`src/rtl/mem_req_ctrl.sv`:
```
// mem_req_ctrl: arbitrates TOY-core fetch and load/store requests onto the unified memory.
// Define MEM_REQ_FAIR_ARB_EN for round-robin arbitration instead of data-over-fetch priority.
module mem_req_ctrl #(
    parameter int ADDR_W = 12,
    parameter int DATA_W = 16
) (
    input  logic              clk,
    input  logic              rst,
    input  logic              if_req,
    input  logic [ADDR_W-1:0] if_addr,
    output logic              if_ack,
    output logic [DATA_W-1:0] if_data,
    input  logic              d_req,
    input  logic              d_we,
    input  logic [ADDR_W-1:0] d_addr,
    input  logic [DATA_W-1:0] d_wdata,
    output logic              d_ack,
    output logic [DATA_W-1:0] d_rdata,
    output logic              mem_rd,
    output logic              mem_wr,
    output logic [ADDR_W-1:0] mem_addr,
    output logic [DATA_W-1:0] mem_wd,
    input  logic [DATA_W-1:0] mem_rdata
);

    typedef enum logic [1:0] {
        IDLE   = 2'd0,
        ACCESS = 2'd1,
        RESP   = 2'd2
    } state_t;

    state_t            state;
    state_t            state_next;
    logic              grant;
    logic              grant_data;
    logic              owner_data;
    logic              we_lat;
    logic [ADDR_W-1:0] addr_lat;
    logic [DATA_W-1:0] wdata_lat;
    logic              is_store;

    assign grant    = if_req | d_req;
    assign is_store = owner_data & we_lat;

`ifdef MEM_REQ_FAIR_ARB_EN
    // last_grant = 1 means data won most recently; a tie goes to the other port
    logic last_grant;

    always_comb begin
        grant_data = d_req & ~(if_req & last_grant);
    end

    always_ff @(posedge clk or posedge rst) begin
        if (rst) begin
            last_grant <= 1'b0;
        end else if (state == IDLE && grant) begin
            last_grant <= grant_data;
        end
    end
`else
    always_comb begin
        grant_data = d_req;
    end
`endif

    always_ff @(posedge clk or posedge rst) begin
        if (rst) begin
            state <= IDLE;
        end else begin
            state <= state_next;
        end
    end

    always_comb begin
        state_next = state;
        mem_rd     = 1'b0;
        mem_wr     = 1'b0;
        if_ack     = 1'b0;
        d_ack      = 1'b0;
        case (state)
            IDLE: begin
                if (grant) begin
                    state_next = ACCESS;
                end
            end
            ACCESS: begin
                mem_rd     = ~is_store;
                mem_wr     = is_store;
                state_next = RESP;
            end
            RESP: begin
                if_ack     = ~owner_data;
                d_ack      = owner_data;
                state_next = IDLE;
            end
            default: begin
                state_next = IDLE;
            end
        endcase
    end

    // Request fields are frozen at the grant so later requester changes cannot disturb the access
    always_ff @(posedge clk or posedge rst) begin
        if (rst) begin
            owner_data <= 1'b0;
            we_lat     <= 1'b0;
            addr_lat   <= '0;
            wdata_lat  <= '0;
        end else if (state == IDLE && grant) begin
            owner_data <= grant_data;
            we_lat     <= grant_data & d_we;
            addr_lat   <= grant_data ? d_addr : if_addr;
            wdata_lat  <= d_wdata;
        end
    end

    assign mem_addr = addr_lat;
    assign mem_wd   = wdata_lat;

    always_ff @(posedge clk or posedge rst) begin
        if (rst) begin
            if_data <= '0;
            d_rdata <= '0;
        end else if (state == ACCESS && !is_store) begin
            if (owner_data) begin
                d_rdata <= mem_rdata;
            end else begin
                if_data <= mem_rdata;
            end
        end
    end

endmodule
```
`config.mk`:
```
export PLATFORM = ihp-sg13g2
export DESIGN_NAME = mem_req_ctrl
export DESIGN_NICKNAME = d
export VERILOG_FILES = /design/src/rtl/mem_req_ctrl.sv
export SDC_FILE = /design/constraint.sdc
export NUM_CORES = 1
export LEC_CHECK = 0
export BUFFER_PORTS_ARGS = -buffer_cell sg13g2_buf_2
export CORE_MARGIN = 20
export CORE_UTILIZATION = 53
export CTS_BUF_LIST = sg13g2_buf_8
export DETAILED_ROUTE_END_ITERATION = 7
export GPL_ROUTABILITY_DRIVEN = 0
export GPL_TIMING_DRIVEN = 0
export PLACE_DENSITY = 0.95
export SKIP_CTS_REPAIR_TIMING = 1
export SLEW_MARGIN = 0
export SYNTH_ARGS = -nofsm -noshare
export SYNTH_HDL_FRONTEND = slang
export SYNTH_SLANG_ARGS = --single-unit
```
`constraint.sdc`:
```
create_clock -name clk -period 5 [get_ports clk]
set_input_delay 1 -clock clk [delete_from_list [all_inputs] [get_ports clk]]
set_output_delay 1 -clock clk [all_outputs]
set_load 0.01 [all_outputs]
```
# [After elaboration in Yosys (flattened, before gate mapping)]
# Index checks and enable logic that the tools add are counted.
[op_classes] n_div=0 eq_ne=3 n_bitwise=5 n_reduce_logical=6 shift=0 n_addsub=0 mux=7 mul=0 order_cmp=0
[ops] operator="$mux W12" n=1
[ops] operator="$mux W1" n=4
[ops] operator="$pmux W2 S2" n=1
[ops] operator="$reduce_and A2 Y1" n=2
[ops] operator="$and A1 B1 Y1" n=2
[ops] operator="$eq A2 B1 Y1 const B" n=1
[ops] operator="$eq A2 B2 Y1 const B" n=1
[ops] operator="$logic_and A1 B1 Y1" n=2
[ops] operator="$logic_not A2 Y1" n=1
[ops] operator="$mux W2" n=1
[ops] operator="$ne A2 B2 Y1 const B" n=1
[ops] operator="$not A1 Y1" n=2
[ops] operator="$logic_not A1 Y1" n=1
[ops] operator="$or A1 B1 Y1" n=1
[totals] inputBits=61 n_memories=0 output_inout_bits=64 ramBits=0 regBits=64 elab_cells=28 mem_bits_ro=0 latch_bits=0

# [Longest topological paths before layout]
# Gate-level depths: netlist of the first run.
[logic_depth] ltp_word=4 depth_mapped=5 depth_no_buf=3

# [Worst setup path after synthesis of the first run]
# OpenSTA, ideal clock, no wires.
[synth_path] path_type="input to register" from="input port d_req" to="register addr_lat[0], in the netlist mem_addr[0]" setup_slack_ns=3.239 t_arrival_ns=1.640 setup_time_ns=0.122 required_time_ns=4.878 path_stages=4 cell_sequence="buf_1 buf_1 mux2_1 mux2_1"
[synth_via] elab_chain_cells=2 elab_cells_between_ends=3 cone_classes="mux: 1; bitwise: 1; reduce/logical: 1"
[synth_lines] item="start, declared" line_no="13" text="input logic d_req,"
[synth_lines] item="$or A1 B1 Y1" line_no="42" text="assign grant = if_req | d_req;"
[synth_lines] item="$logic_and A1 B1 Y1" line_no="109" text="end else if (state == IDLE && grant) begin"
[synth_lines] item="end signal, assigned" line_no="112" text="addr_lat <= grant_data ? d_addr : if_addr;"
[synth_lines] item="end, declared" line_no="38" text="logic [ADDR_W-1:0] addr_lat;"
# Parallel ways exist; a longest one is shown, timed or not.
# A chain may end at the register's enable or synchronous reset.

# [Worst setup path after layout of the first run]
[layout_path] from="input port d_req" to="register addr_lat[8], in the netlist mem_addr[8]"
# The elaborated chain is that of the path after synthesis.

==> results.md, run 1 <==
* Status: complete, but fails checks
* Failing checks: fanout limit
* Crit. Startpoint: d_req
* Hpwl dp at around 8.4 mm
* Period utilisation layout at 0.363
* Critical-path top delay cell: buf_1
* Max Clock Skew at around 3.6 ps
* Initial DRC Count at 73
* Worst R2R Path Depth at 5
* CTS Root Cell: buf_8
* Post-synthesis compound-gate area fraction at 0.00849
* RSZ-0062 raised after global routing: false
* Critical path peak fanout at 8
* Clk slew on worst S/H paths at roughly 30 ps
* Initial antenna violation count at 0
* Sw Pwr at about 0.48 mW
* Metal2 Track Usage GR at 0.192
* Hold Crit Class: flop to flop
* Detail Route Antenna Nets at 0
* Max IR drop VDD at 2.67 mV
* Synth warn at 1
* Area Overhead vs Synth at 34.7%
* Metal3 global-route usage at 0.133
* Critical path type: primary input to flop
* Sequential power share at 0.532
* Gr ovfl total at 0
* Routed WL at roughly 10 mm
* Synth top area cells: dfrbpq_1, mux2_1, mux2_2
* Clk buf depth at 2
* Hold Worst Slack at 315 ps
* Reg2Reg Launch Point: state[1]$_DFFE_PP0P_
* Antenna Cells at 0
* Sw Share at 0.222
* Final instance area at 6330 um^2
* Proportion of synthesized area in mux cells at 0.280
* GRT Overall Usage at 0.0795
* Metal4 usage at 0
* Logic pwr share at 0.293
* Synth area leader: dfrbpq_1
* Synth top area share at 0.667
* First-pass GRT wire length at 14.7 mm
* CP Cell Sequence: buf_1 -> nor2_1 -> nor2b_1 -> buf_2 -> buf_1 -> mux2_1
* Via density at around 5.3
* Mapped Nets at between 200 and 250
* Seq/Total Area, Yosys at 0.667
* Post-synth top cells: mux2_1, dfrbpq_1, mux2_2, buf_2, inv_1
* Via count at 1694
* Slew Viols, Final at 0
* Top cell by count, worst path: buf_1
* Crit path DAT at 1910 ps
* Clock share of power at 0.175
* Max stage delay on crit path at ~230 ps
* Site Rows at 24
* Reg-to-reg endpoint: d_rdata[11]$_DFFE_PP0P_
* Final Setup Violations at 0
* Post-synthesis simple-gate area fraction at 0.0236
* Die Wd at 134 um
* Global routing's busiest layer: Metal2
* Reg2reg setup slack at ~3600 ps
* Total die area at roughly 18000 um^2
* Int Pwr at between 1.5 and 2 mW
* Die Ht at ~130 um
* Syn Inst Count at ~160
* Tap Cells at 0
* Share of layout cells above drive strength 1 at 0.484
* P_leak at around 190 nW
* Setup TNS at 0 ps
* Vias in the first global route at 1992
* I/O pin count at 125
* Yosys reg bits at 64
* Number of buffers added on ports at 123
* Measured slew at the worst slew-check pin at approximately 350 ps
* DP Area at a little under 6000 um^2
* TritonCTS clock tree: done
* Mapped Area at ~4700 um^2
* Starting density of the core at 0.553
* Crit path time final at 1810 ps
* Power Dens Cells at around 340 nW/um^2
* Main combinational cell family by area after synthesis: multiplexers
* Max_cap viols at 0
* Worst-Skew Late Latency at about 220 ps
* Fin nets at about 380
* Netlist cell types at 18
* Hold Violations, Final at 0
* Core Box Area at about 8500 um^2
* Relative slew slack at 0.859
* Critical path data required time at between 5000 and 6000 ps
* Post-DR wirelength/cell at between 30 and 40 um
* CTS H-Tree Depth at 4
* DP Worst Slack at roughly 2900 ps
* CP Capture Type: flop
* Final WS setup at between 3000 and 4000 ps
* Synth Flop Type: dfrbpq_1
* XOR/XNOR Fraction of Synth Area at 0
* Inserted Clock Buffers at 17
* Critical path endpoint: mem_addr[8]$_DFFE_PP0P_
* Sinks on Clock Net at 64
* Startpoint Class: primary input
* Most common cell in the netlist: mux2_1
* Detailed-router iteration count before antenna repair at 4
* Drt drc at 0
* Max-fanout violation count at 1
* Fmax at about 0.55 GHz
* Synth Area per Inst at just under 30 um^2
* Largest net degree at the start of global routing at 17
-- stage by stage --
step	power, mW	utilization	instances
global route	2.24	0.746	318
CTS	2.16	0.746	318
global placement	1.74	0.685	285
finish	2.15	0.746	318
detailed placement	1.78	0.699	301
floorplan	1.48	-	162
-- power groups by stage --
stage	sequential, mW	combinational, mW	clock, mW
final	1.14	0.628	0.376
after global routing	1.16	0.676	0.402
after floorplan	1.18	0.307	0
after detailed placement	1.14	0.641	0
after global placement	1.14	0.604	0
after CTS	1.14	0.638	0.382
-- kinds of logic after synthesis --
kind of cell	after synthesis
mux	72
flops	64
simple gates	11
buf+inv	11
compound gates	4
-- state kept, by name, indices dropped and copies added, names as in the netlist --
signal,cells
d_rdata,16
we_lat,1
state,2
mem_addr,12
mem_wd,16
owner_data,1
if_data,16
-- layer usage --
| layer | vias up | wire, um |
|---|---|---|
| Metal4 | 0 | 2 |
| Metal2 | 754 | 5100 |
| Metal1 | 938 | - |
| Metal3 | 2 | 4970 |
| Metal5 | - | 0 |
-- cells in the final DEF (no fill, tap or decap), drive strengths merged --
master	netlist	final
nand3	1	1
a21o	1	1
dfrbpq	64	64
inv	4	4
mux2	72	72
a21oi	2	2
o21ai	1	1
nor2b	2	2
and2	2	2
nor2	3	3
buf	7	163
nor3	2	2
nand2b	1	1
-- how the worst min path moves through the flow --
stage                            startpoint                 endpoint  slack (ps)  depth (start not counted)
floorplan              state[0]$_DFFE_PP0P_     state[1]$_DFFE_PP0P_         300                          2
global placement     d_rdata[8]$_DFFE_PP0P_   d_rdata[8]$_DFFE_PP0P_         310                          1
detailed placement   if_data[1]$_DFFE_PP0P_   if_data[1]$_DFFE_PP0P_         310                          1
CTS                  if_data[1]$_DFFE_PP0P_   if_data[1]$_DFFE_PP0P_         320                          1
global route        if_data[13]$_DFFE_PP0P_  if_data[13]$_DFFE_PP0P_         320                          1
finish              if_data[13]$_DFFE_PP0P_  if_data[13]$_DFFE_PP0P_         310                          1
-- critical path: cells and delay by family --
kind,cells,cell delay [ps]
buffers and inverters,3,510
multiplexers,1,220
AND/OR/NAND/NOR,2,190
-- area by class of cell --
type	instances	area (um^2)
inverter	4	21.8
fill	326	2160
sequential	64	3140
clock buffer	17	401
timing repair buffer	139	1230
multi-input combinational	87	1470
buffer	7	74.4
Power figures use the tool's default switching activity.
==> inputs of run 2 (changes only) <==
- CORE_UTILIZATION: 53 -> 49
- PLACE_DENSITY: 0.95 -> 0.92
- clock period: 5 -> 1.8 ns (I/O delays scaled with it)
==> run 2 against run 1 <==
First-iteration DRC count down 14%. Register-to-register slack worse by 3200 ps. Clock power rose to 2.8 times the previous value. Power rose to 2.8 times the previous value. Sequential share of layout area down 0.057 points. The flow still finishes with violations (fanout limit). Via count up 4.5%. Clock-buffer cell count unchanged. Setup slack worse by 2800 ps.
==> results.md, run 2 (synthesized netlist as in run 1, its figures left out) <==
* Hpwl dp at 8.54 mm (+1.5%)
* Failing checks: fanout limit
* Crit. Startpoint: owner_data$_DFFE_PP0P_
* Clk slew on worst S/H paths at 30 ps (about the same)
* Hold Violations, Final at 0 (unchanged)
* CTS H-Tree Depth at 4 (unchanged)
* First-pass GRT wire length at 15.5 mm (+5.6%)
* Gr ovfl total at 0 (unchanged)
* Initial antenna violation count at 0 (unchanged)
* Setup TNS at 0 ps (unchanged)
* CP Capture Type: flop
* Fin nets at 382 (+0.26%)
* Slew Viols, Final at 0 (unchanged)
* Detail Route Antenna Nets at 0 (unchanged)
* Crit path DAT at 1520 ps (-390 ps)
* Power Dens Cells at 945 nW/um^2 (+180%)
* Clk buf depth at 2 (unchanged)
* Crit path time final at 1430 ps
* Max_cap viols at 0 (unchanged)
* Hold Crit Class: flop to flop
* Reg2reg setup slack at 370 ps (-3250 ps)
* Fmax at about 0.70 GHz
* Critical path data required time at 1900 ps (-3200 ps)
* Inserted Clock Buffers at 17 (unchanged)
* Critical path type: flop to flop
* Critical path endpoint: d_rdata[7]$_DFFE_PP0P_
* Max IR drop VDD at 10.5 mV (+300%)
* Reg2Reg Launch Point: owner_data$_DFFE_PP0P_
* Detailed-router iteration count before antenna repair at 5 (+1)
* Critical path peak fanout at 8 (unchanged)
* Die Wd at 138 um (+2.8%)
* Total die area at 19000 um^2 (+5.7%)
* Final core utilization at 0.688 (-0.0573)
* Via count at 1771 (+4.5%)
* Area Overhead vs Synth at 34.9%
* Core Box Area at 9210 um^2 (+8.4%)
* Final Setup Violations at 0 (unchanged)
* Fillers at 402 (+23%)
* Cell Count, Final, Fillers Out at 319 (+0.31%)
* CP delay by family, top: buffers and inverters
* Tap Cells at 0 (unchanged)
* DP Area at 5940 um^2 (+0.12%)
* WP buf/inv at 3 (unchanged)
* Largest net degree at the start of global routing at 17 (unchanged)
* Die Ht at 138 um (+2.8%)
* Max stage delay on crit path at 340 ps (+110 ps)
* TritonCTS clock tree: done
* Initial DRC Count at 63 (-14%)
* Worst path depth at 5 (-1)
* GRT Overall Usage at 0.0773 (-0.00216)
* Reg-to-reg endpoint: d_rdata[7]$_DFFE_PP0P_
* Relative slew slack at 0.850 (-0.00879)
* Site Rows at 25 (+4.2%)
* Most frequent cells in the layout: buf_2, mux2_1, dfrbpq_1
* Worst R2R Path Depth at 5 (unchanged)
* Period utilisation layout at 0.792
* P_leak at 235 nW (+21%)
* Tot Pwr at 5.99 mW (+180%)
* Status: complete, but fails checks
* Measured slew at the worst slew-check pin at 376 ps (+22.0 ps)
* Most common cell after layout, fill and taps aside: buf_2
* Sinks on Clock Net at 64 (unchanged)
* RSZ-0062 raised after global routing: false
* Routed WL at 10.6 mm (+5.6%)
* Max-fanout violation count at 1 (unchanged)
* Vias in the first global route at 1983 (-0.45%)
* Via density at 5.55 (+4.2%)
* Worst-Skew Late Latency at 220 ps (about the same)
* Placed Instances at 302 (+0.33%)
* Share of layout cells above drive strength 1 at 0.483 (-0.00152)
* Number of buffers added on ports at 123 (unchanged)
* Startpoint Class: flop
* Drt drc at 0 (unchanged)
* Starting density of the core at 0.510 (-0.0431)
* Final instance area at 6340 um^2 (+0.11%)
* CTS Root Cell: buf_8
* Post-DR wirelength/cell at 33.3 um (+5.2%)
* Max Clock Skew at 5.59 ps (+1.96 ps)
* CP Cell Sequence: inv_1 -> nor3_2 -> buf_8 -> buf_1 -> mux2_1
* I/O pin count at 125 (unchanged)
* Critical-path top delay cell: nor3_2
* Antenna Cells at 0 (unchanged)
run 2: cell types whose count changed in the layout (fill, tap and decap cells not counted):
cell / previous run / this run
buf_1: 18 / 19
run 2: worst min-delay path by stage:
stage	depth (start not counted)	slack, ps	from	endpoint
3_5_place_dp	1	310	if_data[2]$_DFFE_PP0P_	if_data[2]$_DFFE_PP0P_
3_3_place_gp	1	310	d_rdata[4]$_DFFE_PP0P_	d_rdata[4]$_DFFE_PP0P_
4_1_cts	3	310	d_we	we_lat$_DFFE_PP0P_
6_report	1	310	if_data[11]$_DFFE_PP0P_	if_data[11]$_DFFE_PP0P_
5_1_grt	2	310	d_wdata[15]	mem_wd[15]$_DFFE_PP0P_
2_1_floorplan	2	300	state[0]$_DFFE_PP0P_	state[1]$_DFFE_PP0P_
run 2: per-stage QoR:
step,hold WS [ps],worst slack [ps]
finish,313,374
global route,315,306
CTS,309,378
detailed placement,309,310
global placement,308,-277
floorplan,297,111
run 2: layout make-up:
class / instances / area [um^2] / area share
buffer: 7 / 74.4 / 0.0117
clock buffer: 17 / 401 / 0.0633
inverter: 4 / 21.8 / 0.00343
multi-input combinational: 87 / 1470 / 0.232
sequential: 64 / 3140 / 0.495
timing repair buffer: 140 / 1240 / 0.195
run 2: worst register-to-register path, stage delays in order, from the launching register on:
cell and delay, ps:
dfrbpq_1 210, inv_1 100, nor3_2 340, buf_8 170, buf_1 240, mux2_1 240
run 2: power by group:
| part | switching, mW | internal (mW) |
|---|---|---|
| Sequential | 0.255 | 2.92 |
| Clock | 0.374 | 0.684 |
| Combinational | 0.724 | 1.03 |
run 2: routing by layer:
metal   global-route usage  routed length (um)
Metal2               0.190                5710
Metal3               0.125                4790
Metal4             0.00146                 133
Metal5                   0                   2
